File: src/rtl/rom_reader_pkg.sv
// rtl/rom_reader_pkg.sv - shared FSM state type and reset constants for the ROM stream reader
package rom_reader_pkg;

   typedef enum logic [1:0] {
      ST_IDLE  = 2'd0,
      ST_RUN   = 2'd1,
      ST_DRAIN = 2'd2
   } rd_state_e;

   localparam logic RST_FLAG = 1'b0;
   localparam int unsigned RST_VALUE = 0;

endpackage

File: src/rtl/rom_stream_fifo2.sv
// rtl/rom_stream_fifo2.sv - two-entry FIFO holding ROM words and their last-of-burst flag
module rom_stream_fifo2 #(
   parameter int DATA_WIDTH = 9
) (
   input  logic                  clk,
   input  logic                  rst,
   input  logic                  push_i,
   input  logic [DATA_WIDTH-1:0] push_data_i,
   input  logic                  push_last_i,
   input  logic                  pop_i,
   output logic [DATA_WIDTH-1:0] data_o,
   output logic                  last_o,
   output logic [1:0]            count_o
);
   import rom_reader_pkg::*;

   logic [DATA_WIDTH-1:0] data_q [2];
   logic                  last_q [2];
   logic                  wr_ptr_q;
   logic                  rd_ptr_q;
   logic [1:0]            count_q;

   always_ff @(posedge clk) begin
      if (rst) begin
         for (int i = 0; i < 2; i++) begin
            data_q[i] <= DATA_WIDTH'(RST_VALUE);
            last_q[i] <= RST_FLAG;
         end
         wr_ptr_q <= 1'b0;
         rd_ptr_q <= 1'b0;
         count_q  <= 2'd0;
      end else begin
         if (push_i) begin
            data_q[wr_ptr_q] <= push_data_i;
            last_q[wr_ptr_q] <= push_last_i;
            wr_ptr_q         <= ~wr_ptr_q;
         end
         if (pop_i) begin
            rd_ptr_q <= ~rd_ptr_q;
         end
         case ({push_i, pop_i})
            2'b10:   count_q <= count_q + 2'd1;
            2'b01:   count_q <= count_q - 2'd1;
            default: count_q <= count_q;
         endcase
      end
   end

   assign data_o  = data_q[rd_ptr_q];
   assign last_o  = last_q[rd_ptr_q];
   assign count_o = count_q;

endmodule

File: src/rtl/rom_stream_reader.sv
// rtl/rom_stream_reader.sv - burst reader streaming ROM words with backpressure
// ROM_READER_WRAP_EN: addresses wrap at DEPTH-1 instead of rejecting out-of-range bursts
module rom_stream_reader #(
   parameter  int DATA_WIDTH = 9,
   parameter  int DEPTH      = 5,
   localparam int ADDR_WIDTH = $clog2(DEPTH),
   localparam int CNT_WIDTH  = ADDR_WIDTH + 1
) (
   input  logic                  clk,
   input  logic                  rst,
   input  logic                  start,
   input  logic [ADDR_WIDTH-1:0] start_addr,
   input  logic [CNT_WIDTH-1:0]  count,
   output logic                  busy,
   output logic                  done,
   output logic                  err,
   output logic                  rom_rd_en,
   output logic [ADDR_WIDTH-1:0] rom_addr,
   input  logic [DATA_WIDTH-1:0] rom_data,
   output logic                  out_valid,
   input  logic                  out_ready,
   output logic [DATA_WIDTH-1:0] out_data,
   output logic                  out_last
);
   import rom_reader_pkg::*;

   rd_state_e             state_q;
   logic [ADDR_WIDTH-1:0] addr_q, addr_d;
   logic [CNT_WIDTH-1:0]  left_q;
   logic                  inflight_q;
   logic                  inflight_last_q;
   logic                  done_q;
   logic                  err_q;
   logic [1:0]            fifo_count;
   logic [DATA_WIDTH-1:0] fifo_data;
   logic                  fifo_last;
   logic                  fifo_pop;
   logic [2:0]            occ;
   logic                  start_bad;

`ifdef ROM_READER_WRAP_EN
   assign start_bad = 1'b0;
`else
   logic [CNT_WIDTH:0] end_sum;
   assign end_sum   = {1'b0, CNT_WIDTH'(start_addr)} + {1'b0, count};
   assign start_bad = (CNT_WIDTH'(start_addr) >= CNT_WIDTH'(DEPTH)) ||
                      (end_sum > (CNT_WIDTH+1)'(DEPTH));
`endif

   assign out_valid = (fifo_count != 2'd0);
   assign fifo_pop  = out_valid && out_ready;

   // A read may issue only if its word is guaranteed a FIFO slot when it lands.
   always_comb begin
      occ       = {1'b0, fifo_count} + {2'b00, inflight_q};
      rom_rd_en = (state_q == ST_RUN) && (occ < (fifo_pop ? 3'd3 : 3'd2));
      addr_d    = addr_q;
      if (rom_rd_en) begin
         addr_d = (addr_q == ADDR_WIDTH'(DEPTH-1)) ? '0 : addr_q + 1'b1;
      end
   end

   always_ff @(posedge clk) begin
      if (rst) begin
         state_q         <= ST_IDLE;
         addr_q          <= ADDR_WIDTH'(RST_VALUE);
         left_q          <= CNT_WIDTH'(RST_VALUE);
         inflight_q      <= RST_FLAG;
         inflight_last_q <= RST_FLAG;
         done_q          <= RST_FLAG;
         err_q           <= RST_FLAG;
      end else begin
         done_q          <= 1'b0;
         err_q           <= 1'b0;
         inflight_q      <= rom_rd_en;
         inflight_last_q <= rom_rd_en && (left_q == CNT_WIDTH'(1));
         addr_q          <= addr_d;
         case (state_q)
            ST_IDLE: begin
               if (start) begin
                  if (start_bad) begin
                     err_q <= 1'b1;
                  end else if (count == '0) begin
                     done_q <= 1'b1;
                  end else begin
                     state_q <= ST_RUN;
                     addr_q  <= start_addr;
                     left_q  <= count;
                  end
               end
            end
            ST_RUN: begin
               if (rom_rd_en) begin
                  left_q <= left_q - 1'b1;
                  if (left_q == CNT_WIDTH'(1)) begin
                     state_q <= ST_DRAIN;
                  end
               end
            end
            ST_DRAIN: begin
               if (fifo_pop && fifo_last) begin
                  state_q <= ST_IDLE;
                  done_q  <= 1'b1;
               end
            end
            default: state_q <= ST_IDLE;
         endcase
      end
   end

   rom_stream_fifo2 #(
      .DATA_WIDTH (DATA_WIDTH)
   ) u_fifo (
      .clk         (clk),
      .rst         (rst),
      .push_i      (inflight_q),
      .push_data_i (rom_data),
      .push_last_i (inflight_last_q),
      .pop_i       (fifo_pop),
      .data_o      (fifo_data),
      .last_o      (fifo_last),
      .count_o     (fifo_count)
   );

   assign busy     = (state_q != ST_IDLE);
   assign done     = done_q;
   assign err      = err_q;
   assign rom_addr = addr_q;
   assign out_data = fifo_data;
   assign out_last = fifo_last && out_valid;

endmodule

File: config.mk
export PLATFORM = asap7
export DESIGN_NAME = rom_stream_reader
export DESIGN_NICKNAME = d
export VERILOG_FILES = /design/src/rtl/rom_reader_pkg.sv /design/src/rtl/rom_stream_fifo2.sv /design/src/rtl/rom_stream_reader.sv
export SDC_FILE = /design/constraint.sdc
export NUM_CORES = 1
export LEC_CHECK = 0
export ABC_AREA = 1
export ABC_CLOCK_PERIOD_IN_PS = 410
export BUFFER_PORTS_ARGS = -buffer_cell BUFx2_ASAP7_75t_R
export CAP_MARGIN = 20
export CORE_MARGIN = 2.5
export CORE_UTILIZATION = 55
export CORNER = WC
export CTS_BUF_LIST = BUFx16f_ASAP7_75t_R
export CTS_CLUSTER_SIZE = 28
export DETAILED_ROUTE_END_ITERATION = 8
export PLACE_DENSITY = 0.78
export SLEW_MARGIN = 5
export SYNTH_ARGS = -nofsm -noshare
export SYNTH_HDL_FRONTEND = slang
export SYNTH_HIERARCHICAL = 1
export SYNTH_MINIMUM_KEEP_SIZE = 0
export SYNTH_SLANG_ARGS = --single-unit
File: constraint.sdc
# times in ps, capacitances in fF
create_clock -name clk -period 410 [get_ports clk]
set_input_delay 61.5 -clock clk [delete_from_list [all_inputs] [get_ports clk]]
set_output_delay 61.5 -clock clk [all_outputs]
set_load 10 [all_outputs]
### Yosys cells after proc, flatten, opt, wreduce, memory -nomap -nowiden

Memories as Yosys holds them, arrays and structs flattened. A register that Yosys moved wholly into a read port is not among the register bits.
Index checks and enable logic that the tools add are counted.
W data, S select, Z words.

| cells by class | value |
|---|---|
| add/subtract/negate cells | 6 |
| multiplexer cells | 41 |
| bitwise logic cells | 4 |
| magnitude comparators | 3 |
| equal/unequal tests | 12 |
| reduce and logical (&&, ||, !) cells | 17 |

Operators with widths:

| cell | count |
|---|---|
| $mux W1 | 20 |
| $mux W3 | 6 |
| $mux W4 | 4 |
| $mux W2 | 6 |
| $ne A2 B2 Y1 const B | 5 |
| $mux W9 | 1 |
| $reduce_or A9 Y1 | 1 |
| $pmux W4 S2 | 1 |
| $reduce_bool A2 Y1 | 4 |
| $pmux W2 S3 | 1 |
| $reduce_and A6 Y1 | 1 |
| $add A3 B4 Y5 | 1 |
| $gt A5 B3 Y1 const B | 1 |
| $logic_and A1 B1 Y1 | 5 |
| $reduce_and A5 Y1 | 1 |
| $eq A2 B1 Y1 const B | 2 |
| $eq A2 B2 Y1 const B | 2 |
| $eq A4 B1 Y1 const B | 1 |
| $logic_not A4 Y1 | 1 |
| $not A1 Y1 | 4 |
| $pmux W2 S2 | 1 |
| $sub A4 B1 Y4 const B | 1 |
| $add A2 B1 Y3 | 1 |
| $add A3 B1 Y3 const B | 1 |
| 11 further kinds | 11 |

| word-level totals | value |
|---|---|
| logic and storage cells | 95 |
| memories kept | 2 |
| output and inout port bits | 18 |
| input port bits | 20 |
| register bits after elaboration | 17 |
| bits in writable memories | 20 |

Memory list:

| memory | words | width | read ports | clocked after Yosys merged registers in | wr ports | line | text |
|---|---|---|---|---|---|---|---|
| u_fifo.data_q | 2 | 9 | 1 | 1 | 2 | rom_stream_fifo2.sv:17 | `logic [DATA_WIDTH-1:0] data_q [2];` |
| u_fifo.last_q | 2 | 1 | 1 | 1 | 2 | rom_stream_fifo2.sv:18 | `logic last_q [2];` |

### Longest topological paths before layout

Gate-level depths: netlist (run 1).

| depth | value |
|---|---|
| depth in word-level cells | 10 |
| mapped depth | 9 |
| gate-level depth less buffers | 8 |

### By module

Netlist (run 1), hierarchy kept.

By module, submodules not included:

| module | area an instance (µm²) | cells an instance | sequential area each (µm²) | times used |
|---|---|---|---|---|
| rom_stream_fifo2 | 15.776 | 116 | 7.290 | 1 |
| rom_stream_reader | 14.901 | 132 | 3.791 | 1 |

### Worst setup path before layout (run 1)

Ideal clock, no wire load.

| timing | value |
|---|---|
| kind | reg-to-reg |
| start point | reg u_fifo.count_q[0] (netlist: u_fifo/count_o[0]) |
| end point | reg left_q[3] |
| arrival time | 367.8 ps |
| stages on the path, launching flop included | 9 |
| setup time | 30.0 ps |
| path slack | 12.2 ps |
| period minus slack after synthesis | 397.8 ps |
| data required time | 380.0 ps |
| buffers on the path | 1 |
| path through | DFFHQNx1 INVx1 BUFx6f AOI21x1 OAI21x1 NOR2x2 AOI21x1 NOR2x1 NOR2x2 |

| between the ends | value |
|---|---|
| cells in the longest elaborated chain, start to end | 7 |
| elaborated cells between the ends (all ways) | 8 |
| those cells by class | 1 x add/sub; 1 x order compare; 1 x eq/ne; 1 x mux; 4 x reduce/logical |

Ends and longest elaborated chain:

| what | line | text |
|---|---|---|
| from (decl) | rom_stream_fifo2.sv:21 | `logic [1:0] count_q;` |
| from (signal assigned) | rom_stream_fifo2.sv:42 | `2'b10: count_q <= count_q + 2'd1;` |
| from (signal assigned) | rom_stream_fifo2.sv:43 | `2'b01: count_q <= count_q - 2'd1;` |
| from (signal assigned) | rom_stream_fifo2.sv:44 | `default: count_q <= count_q;` |
| $reduce_bool A2 Y1 | rom_stream_reader.sv:50 | `assign out_valid = (fifo_count != 2'd0);` |
| $logic_and A1 B1 Y1 | rom_stream_reader.sv:51 | `assign fifo_pop = out_valid && out_ready;` |
| $mux W1 | rom_stream_reader.sv:56 | `rom_rd_en = (state_q == ST_RUN) && (occ < (fifo_pop ? 3'd3 : 3'd2));` |
| $lt A3 B2 Y1 (*) | rom_stream_reader.sv:56 |  |
| $logic_and A1 B1 Y1 (*) | rom_stream_reader.sv:56 |  |
| named net rom_rd_en | rom_stream_reader.sv:17 | `output logic rom_rd_en,` |
| $ne A2 B2 Y1 (no line) (*) | -- |  |
| $reduce_and A5 Y1 (no line) (*) | -- |  |
| to (signal assigned) | rom_stream_reader.sv:67 | `left_q <= CNT_WIDTH'(RST_VALUE);` |
| to (signal assigned) | rom_stream_reader.sv:88 | `left_q <= count;` |
| to (signal assigned) | rom_stream_reader.sv:94 | `left_q <= left_q - 1'b1;` |
| to (decl) | rom_stream_reader.sv:29 | `logic [CNT_WIDTH-1:0] left_q;` |

Mark *: on every way through the listed nets, which the timed path passes. The rest lies on a longest branch.
A chain may end at the register's enable or synchronous reset.

### Worst setup path after layout (run 1)

| timing | value |
|---|---|
| start point | reg inflight_q |
| end point | out rom_rd_en |

| between the ends | value |
|---|---|
| cells in the longest elaborated chain, start to end | 3 |

Ends and longest elaborated chain:

| what | line | text |
|---|---|---|
| from (decl) | rom_stream_reader.sv:30 | `logic inflight_q;` |
| from (signal assigned) | rom_stream_reader.sv:75 | `inflight_q <= rom_rd_en;` |
| $add A2 B1 Y3 | rom_stream_reader.sv:55 | `occ = {1'b0, fifo_count} + {2'b00, inflight_q};` |
| $lt A3 B2 Y1 | rom_stream_reader.sv:56 |  |
| $logic_and A1 B1 Y1 | rom_stream_reader.sv:56 |  |
| to (decl) | rom_stream_reader.sv:17 |  |

No other way between the ends.

==> out/results.ini, run 1 <==
[sta]
finalHoldViolCount=0
final-max-slew-violation-count=0
fmaxAchievable_mhz=2550
slew-limit-headroom_pct=36.5
rsz_0062_raised_after_global_routing=no
post-route-period-util_pct=95.6
setup_viol=0
totalNegativeSetupSlack_ps=0
worst_pin_slew_ps=203
finalHoldWorstSlack_ps=39.2
period_needed_ps=392
worst_clock_skew_ps=3.22
final_critical_path_setup_slack_ps=18.1

[floorplan]
core_box_area_um2=51.9
boundaryPins=38
initial_standard_cell_utilization_of_the_core_pct=59.1
dieArea_um2=155
die_h_um=12.5
placementRows=26
chip_width_um=12.5

[power]
total_leakage_power_nw=469
power_per_cell_area_mw_per_mm2=6960
irDropWorstVdd_v=0.00359

[run_status]
status=finished clean

[drt]
drt_iter0_drc=47
m4RoutedLength_um=61
m3_wirelength_um=238
routed_via_density=6.20
detail-route-antenna-nets=0
routedLengthm2_um=225
route.top_layer_used=M5
detail_route.wl_per_cell_um=1.66
routed_wl_um=564
first_pass_iters=2
detailroute.via_count=2109
drcViolationCount=0

[clock_tree]
max-clock-path-buffers=2
worst_skew_pair.late_latency_ps=55
clock_tree_from_tritoncts=built
numCtsBuffers=5
clk_pin_slew_ps=15
cts_root_buffer=BUFx16f_ASAP7_75t_R
clock_sink_total=38
cts_max_level=2

[setup_path]
r2r-start=state_q[0]
crit_path_start_kind=flop
path_class=reg -> out
critical_path_required_ps=349
reg2reg_setup_slack_ps=50
critical_path.endpoint_type=output pin
path_max_fanout=9
worst_ep_arrival_time_ps=330
reg2regPathDepth=8
r2r-end=rom_addr[1]

[global_route]
via_count_of_the_first_global_routing_pass=1973
grt_start_max_net_pins=12
grt.overflow.total=0
grt_pass1_wl_um=922
total_routing_usage_gr_pct=4.57

[synthesis]
post-synth-top-area-cell=DFFHQNx1_ASAP7_75t_R
netlist_instances=248
postSynthRegisterBits=38
ys_warn_count=33
synth.avg_cell_area_um2=0.124
synth-seq-area-share_pct=36.1
synth.lib_cells_used.distinct=26
synthTopCellsByArea=DFFHQNx1_ASAP7_75t_R (36%), NOR2x1_ASAP7_75t_R (8.3%), OAI21x1_ASAP7_75t_R (7.2%)
synth_largest_type_area_fraction_pct=36.1
mappedNetlistNets=268
netlist_area_um2=30.7

[final_layout]
layout_nets=308
proportion_of_layout_cells_with_a_drive_suffix_above_1_pct=31.9
antenna_cells_inserted=0
area.growth.synth_to_final_pct=17.4

[place]
gpl.final_weighted_congestion=0.532
detailedPlace.worstSlack_ps=33.8
io_buffers=37
dp.final_hpwl_um=436

[hold_path]
min_path_type=in -> reg
hp-start=rom_data[6]
holdPathStages=3
hold_end=u_fifo/data_q[1][6]

[job]
timing.max_cap.violations=0

## kinds of logic (layout without fill, tap and decap cells)
logic type      after synthesis  count (layout)  synth area share (%)
buf+inv                      59              99                  11.1
xor+xnor                      4               4                  2.09
flops                        38              38                  36.1
simple gates                 68              68                  20.8
compound gates               79              79                  29.9
## routing by layer
layer  global-route usage [%]  vias up
M5                       2.13        0
M6                          0        0
M1                          -      873
M2                       10.4     1087
M3                       8.06      118
M4                       1.85       31
M7                          0        -
## Yosys cell counts (all sizes together)
master and n:
OR4 1, AO22 10, XOR2 3, NAND2 16, BUF 10, AO21 19, AND3 4, AOI21 14
OA21 6, OR3 4, OAI22 11, DFFHQN 38, OAI21 19, NOR2 34, AND2 9, INV 49
XNOR2 1
## registers in the layout (all words and copies together) (netlist names), named ones only
register	cells
inflight_q	1
state_q	2
done	1
u_fifo/last_q	2
left_q	4
u_fifo/rd_ptr_q	1
inflight_last_q	1
u_fifo/wr_ptr_q	1
rom_addr	3
u_fifo/data_q	18
err	1
u_fifo/count_o	2
## power by group
group	switching, W	total [W]	internal (W)
registers	0.00000287	0.0000966	0.0000937
clock network	0.0000343	0.000101	0.0000669
logic	0.0000336	0.0000528	0.0000189
## final cells by class
| cell class | count | area, um2 |
|---|---|---|
| sequential | 38 | 11.1 |
| inverter | 49 | 2.33 |
| multi-input combinational | 151 | 16.2 |
| clock buffer | 5 | 1.60 |
| tap | 52 | 1.52 |
| timing repair buffer | 43 | 3.15 |
| clock inverter | 2 | 0.131 |
| fill | 291 | 15.9 |
## per-stage QoR
step	area [um2]	std cells	power [W]	utilization, %
after floorplan	30.7	248	0.000144	-
after global placement	34.2	332	0.000151	65.8
after detailed placement	34.2	332	0.000151	65.8
after CTS	35.9	339	0.000252	69.2
after global routing	36.0	340	0.000258	69.3
final	36.0	340	0.000251	69.3
## worst max path at each step
stage	startpoint	end	slack, ps
after global placement	u_fifo/count_o[1]	left_q[3]	43
after floorplan	u_fifo/count_o[0]	left_q[3]	12
after CTS	inflight_q	rom_rd_en	3
final	inflight_q	rom_rd_en	18
after detailed placement	u_fifo/count_o[1]	left_q[3]	34
after global routing	u_fifo/count_o[1]	rom_rd_en	6
## worst max-delay path, cell delays in order, from the launching register on
cell,delay [ps]
DFFHQNx1_ASAP7_75t_R,98
INVx4_ASAP7_75t_R,39
AOI21x1_ASAP7_75t_R,22
OAI21x1_ASAP7_75t_R,35
NOR2x2_ASAP7_75t_R,28
BUFx3_ASAP7_75t_R,51
## timing repair
item,in CTS,in global routing
hold buffers,0,0
resized for setup,2,1
setup buffers,0,1
hold endpoints to repair,0,0
endpoints found under the setup margin,1,1
## layout by cell type, fill, tap and decap left out, types with 2 or more instances in the layout
| master | n |
|---|---|
| INVx1_ASAP7_75t_R | 42 |
| BUFx2_ASAP7_75t_R | 42 |
| DFFHQNx1_ASAP7_75t_R | 38 |
| NOR2x1_ASAP7_75t_R | 29 |
| OAI21x1_ASAP7_75t_R | 19 |
| AO21x1_ASAP7_75t_R | 19 |
| NAND2x1_ASAP7_75t_R | 15 |
| AOI21x1_ASAP7_75t_R | 14 |
| OAI22x1_ASAP7_75t_R | 11 |
| AO22x2_ASAP7_75t_R | 10 |
| AND2x2_ASAP7_75t_R | 8 |
| OA21x2_ASAP7_75t_R | 6 |
| NOR2x2_ASAP7_75t_R | 5 |
| BUFx16f_ASAP7_75t_R | 5 |
| AND3x1_ASAP7_75t_R | 4 |
| OR3x1_ASAP7_75t_R | 4 |
| INVx2_ASAP7_75t_R | 4 |
| INVx3_ASAP7_75t_R | 3 |
| XOR2x2_ASAP7_75t_R | 3 |
| INVx4_ASAP7_75t_R | 2 |
Power figures use the tool's default switching activity.
==> inputs of run 2 (changes only) <==
Settings changed: ABC_CLOCK_PERIOD_IN_PS 410 to 390.
Clock period 410 ps to 390 ps, I/O delays scaled along.
==> run 2 against run 1 <==
  * Cell area is 1.3% higher
  * Global-route usage hardly changed
  * Highest routed layer unchanged
  * Total power is 7.8% higher
  * Utilization is 0.90 points higher
  * Sequential power is 6% higher
  * Critical endpoint unchanged
  * Routed wire length is 2.3% lower
  * Largest power group unchanged
  * Count of clock-buffer cells in the layout stayed put
  * Setup slack worse by 6.6 ps
  * Sequential share of layout area is 0.39 points lower
  * Via count is 2.0% lower
  * Critical path depth stayed put
==> out/results.ini, run 2 (synthesized netlist as in run 1, its figures left out) <==
[run_status]
status=finished clean

[sta]
worst_pin_slew_ps=164
post-route-period-util_pct=97.1
period_needed_ps=379
totalNegativeSetupSlack_ps=0
final_critical_path_setup_slack_ps=11.5
setup_viol=0
worst_clock_skew_ps=3.10
finalHoldViolCount=0
rsz_0062_raised_after_global_routing=no
slew-limit-headroom_pct=48.8
final-max-slew-violation-count=0
fmaxAchievable_mhz=2640

[final_layout]
regMostFlops=u_fifo/data_q
finish.instance_area_um2=36.5
largest_register_ff_count=18
area.growth.synth_to_final_pct=18.9
final_common_cell=INVx1_ASAP7_75t_R
most-common-layout-cells=INVx1_ASAP7_75t_R (42), BUFx2_ASAP7_75t_R (40), DFFHQNx1_ASAP7_75t_R (38)
layout_nets=310
antenna_cells_inserted=0
final.fill_count=285
proportion_of_layout_cells_with_a_drive_suffix_above_1_pct=32.6

[setup_path]
path_class=reg -> out
worst_ep_arrival_time_ps=320
critical_path.endpoint_type=output pin
path_max_fanout=6
critical_path_required_ps=332
crit_path_start_kind=flop

[clock_tree]
cts-hold-fix-buffers=0
worst_skew_pair.late_latency_ps=56
clk_pin_slew_ps=16
numCtsBuffers=5
cts_root_buffer=BUFx16f_ASAP7_75t_R
clock_tree_from_tritoncts=built
clock_sink_total=38
max-clock-path-buffers=2
cts_max_level=2

[job]
timing.max_cap.violations=0

[drt]
detail-route-antenna-nets=0
routed_via_density=6.02
drt_iter0_drc=73
detailroute.via_count=2066
detail_route.wl_per_cell_um=1.61
drcViolationCount=0
routed_wl_um=551
first_pass_iters=2

[floorplan]
initial_standard_cell_utilization_of_the_core_pct=59.1
boundaryPins=38
core_box_area_um2=51.9
placementRows=26
chip_width_um=12.5
die_h_um=12.5
dieArea_um2=155

[global_route]
grt_pass1_wl_um=905
grt.overflow.total=0
total_routing_usage_gr_pct=4.54
grt_start_max_net_pins=19
via_count_of_the_first_global_routing_pass=1935

[place]
placement.cell_area_um2=34.3
io_buffers=37
dp.final_hpwl_um=436
gpl.final_weighted_congestion=0.535
detailedPlace.worstSlack_ps=17.0

[power]
post-layout-total-power_w=0.000270
power_per_cell_area_mw_per_mm2=7410
irDropWorstVdd_v=0.00280
total_leakage_power_nw=484

[hold_path]
min_path_type=in -> reg

## run 2: final timing paths
check / startpoint / to / slack, ps / cells after the start
worst min register to register: u_fifo/data_q[1][2] / u_fifo/data_q[1][2] / 80 / 1
worst min-delay path: rom_data[1] / u_fifo/data_q[1][1] / 36 / 3
worst max-delay path: u_fifo/count_o[0] / rom_rd_en / 11 / 5
worst max register to register: u_fifo/count_o[1] / u_fifo/count_o[0] / 27 / 7
## run 2: report_power, final
group,internal (W),leakage (nW),switching [W]
sequential,0.0000984,96.8,0.00000307
clock,0.0000720,39.3,0.0000395
combinational,0.0000214,348,0.0000355
total,0.000192,484,0.0000781
## run 2: cell type report
class	instances	area, um2	share of cell area, %
clock buffers	5	1.60	4.40
clock inverters	3	0.248	0.679
inverters	49	2.33	6.39
multi-input cells	151	16.2	44.4
flip-flops and latches	38	11.1	30.4
well taps	52	1.52	4.16
repair buffers	45	3.50	9.59
## run 2: per-stage QoR
step / utilization, % / std cells / hold slack, ps
after CTS: 69.7 / 341 / 35.9
final: 70.2 / 343 / 35.6
after global placement: 66.0 / 333 / 79.3
after detailed placement: 66.0 / 333 / 80.2
after floorplan: - / 248 / 53.5
after global routing: 70.2 / 343 / 36.4
## run 2: metal layers
layer	wire (um)	part of all wire [%]	track usage (%)
M6	0	0	0
M2	220	40	10.2
M4	52	9.4	1.98
M7	0	0	0
M5	38	6.9	2.05
M3	239	43	8.02
## run 2: critical path, stage by stage, from the launching register on
cell                  delay (ps)
DFFHQNx1_ASAP7_75t_R          85
INVx2_ASAP7_75t_R             38
AOI21x1_ASAP7_75t_R           25
OAI21x1_ASAP7_75t_R           35
NOR2x2_ASAP7_75t_R            30
BUFx4f_ASAP7_75t_R            47
## run 2: repair_timing
action | 4_1_cts | 5_1_grt
gates resized for setup | 4 | 4
endpoints found under the setup margin | 10 | 11
setup buffers | 0 | 2
==> inputs of run 3 (changes only) <==
Settings changed: CORE_UTILIZATION 55 to 35, PLACE_DENSITY 0.78 to 0.54.
==> run 3 against run 2 <==
  * Critical path depth is 1 lower
  * Sequential power hardly changed
  * Clock skew is 0.47 ps lower
  * Count of clock-buffer cells in the layout stayed put
  * First-iteration DRC count is 49% lower
  * Combinational power hardly changed
  * Routed wire length is 4.7% higher
  * Global-route usage is 1.0 points lower
  * Sequential cell count stayed put
  * Via count is 2.9% lower
==> out/results.ini, run 3 (synthesized netlist as in run 1, its figures left out) <==
[run_status]
status=finished clean

[clock_tree]
max-clock-path-buffers=2
worst_skew_pair.late_latency_ps=55
clock_sink_total=38
clk_pin_slew_ps=16
numCtsBuffers=5
cts_max_level=2
clock_tree_from_tritoncts=built
cts-hold-fix-buffers=0
cts_root_buffer=BUFx16f_ASAP7_75t_R

[power]
irDropWorstVdd_v=0.00252
power_per_cell_area_mw_per_mm2=7320
total_leakage_power_nw=483

[floorplan]
boundaryPins=38
core_box_area_um2=82.8
placementRows=33
chip_width_um=14.4
die_h_um=14.4
dieArea_um2=206
initial_standard_cell_utilization_of_the_core_pct=37.1

[sta]
fmaxAchievable_mhz=2640
rsz_0062_raised_after_global_routing=yes
finalHoldWorstSlack_ps=36.1
totalNegativeSetupSlack_ps=0
slew-limit-headroom_pct=38.2
period_needed_ps=378
setup_viol=0
final-max-slew-violation-count=0
post-route-period-util_pct=97.0
worst_pin_slew_ps=198
finalHoldViolCount=0
worst_clock_skew_ps=2.63

[hold_path]
min_path_type=in -> reg

[setup_path]
r2r-end=left_q[3]
path_class=reg -> out
path_max_fanout=10
reg2regPathDepth=7
critPathCapture=out_data[5]
worst_ep_arrival_time_ps=320
critical_path.endpoint_type=output pin
crit_path_start_kind=flop
r2r-start=u_fifo/count_o[0]
critical_path_required_ps=332
reg2reg_setup_slack_ps=36

[place]
gpl.final_weighted_congestion=0.522
placement.cell_area_um2=34.7
dp_cells=348
dp.final_hpwl_um=472
io_buffers=37

[drt]
routed_via_density=5.61
detail-route-antenna-nets=0
detail_route.wl_per_cell_um=1.61
first_pass_iters=3
drcViolationCount=0
drt_iter0_drc=37
detailroute.via_count=2007
routed_wl_um=577

[final_layout]
layout_nets=311
proportion_of_layout_cells_with_a_drive_suffix_above_1_pct=32.9
antenna_cells_inserted=0
finish.cell_count_without_fillers=358
largest_register_ff_count=18
finish.instance_area_um2=36.9
area.growth.synth_to_final_pct=20.2
most-common-layout-cells=INVx1_ASAP7_75t_R (42), BUFx2_ASAP7_75t_R (42), DFFHQNx1_ASAP7_75t_R (38)
final.fill_count=453
regMostFlops=u_fifo/data_q

[global_route]
total_routing_usage_gr_pct=3.52
grt_start_max_net_pins=14
grt.overflow.total=0
via_count_of_the_first_global_routing_pass=1966
grt_pass1_wl_um=961

[job]
timing.max_cap.violations=0

-- run 3: report_power, final --
part	internal [W]	switching [W]	leakage, nW
logic	0.0000208	0.0000358	347
clock network	0.0000721	0.0000394	39.3
registers	0.0000984	0.00000283	96.8
-- run 3: through the flow --
step / total power (W) / utilization, % / setup WS [ps]
finish: 0.000270 / 44.5 / 11.8
CTS: 0.000272 / 44.3 / 3.04
global route: 0.000279 / 44.5 / -2.94
detailed placement: 0.000160 / 41.9 / 12.5
floorplan: 0.000151 / - / -3.62
global placement: 0.000160 / 41.9 / 14.1
-- run 3: how the worst min path moves through the flow --
stage / start / end / cells past startpoint
after CTS: rom_data[3] / u_fifo/data_q[1][3] / 3
after global routing: rom_data[3] / u_fifo/data_q[1][3] / 3
after global placement: u_fifo/data_q[1][8] / u_fifo/data_q[1][8] / 1
after detailed placement: u_fifo/data_q[1][8] / u_fifo/data_q[1][8] / 1
final: rom_data[3] / u_fifo/data_q[1][3] / 3
after floorplan: rst / u_fifo/count_o[0] / 1
-- run 3: final cells by class --
class                      count  area (um2)  share of cell area (%)
inverter                      49        2.33                    6.33
multi-input combinational    151        16.2                    43.9
sequential                    38        11.1                    30.1
tap                           66        1.92                    5.22
timing repair buffer          46        3.47                    9.41
clock buffer                   5        1.60                    4.35
clock inverter                 3       0.248                   0.672
-- run 3: critical path: stages, from the launching register on --
cell	delay (ps)
DFFHQNx1_ASAP7_75t_R	96
BUFx3_ASAP7_75t_R	57
NOR2x1_ASAP7_75t_R	22
AO21x1_ASAP7_75t_R	35
BUFx2_ASAP7_75t_R	54
-- run 3: layer usage --
| layer | track usage, % | routed length [um] | part of all wire [%] |
|---|---|---|---|
| M2 | 8.48 | 264 | 46 |
| M3 | 5.95 | 249 | 43 |
| M4 | 1.59 | 34 | 5.9 |
| M5 | 1.23 | 28 | 4.9 |
| M6 | 0 | 0 | 0 |
| M7 | 0 | 0 | 0 |
-- run 3: what timing repair did --
action / in CTS / in global routing
gates resized for setup: 6 / 2
setup endpoints to repair: 6 / 7
setup buffers: 0 / 2
endpoints found under the hold margin: 0 / 0
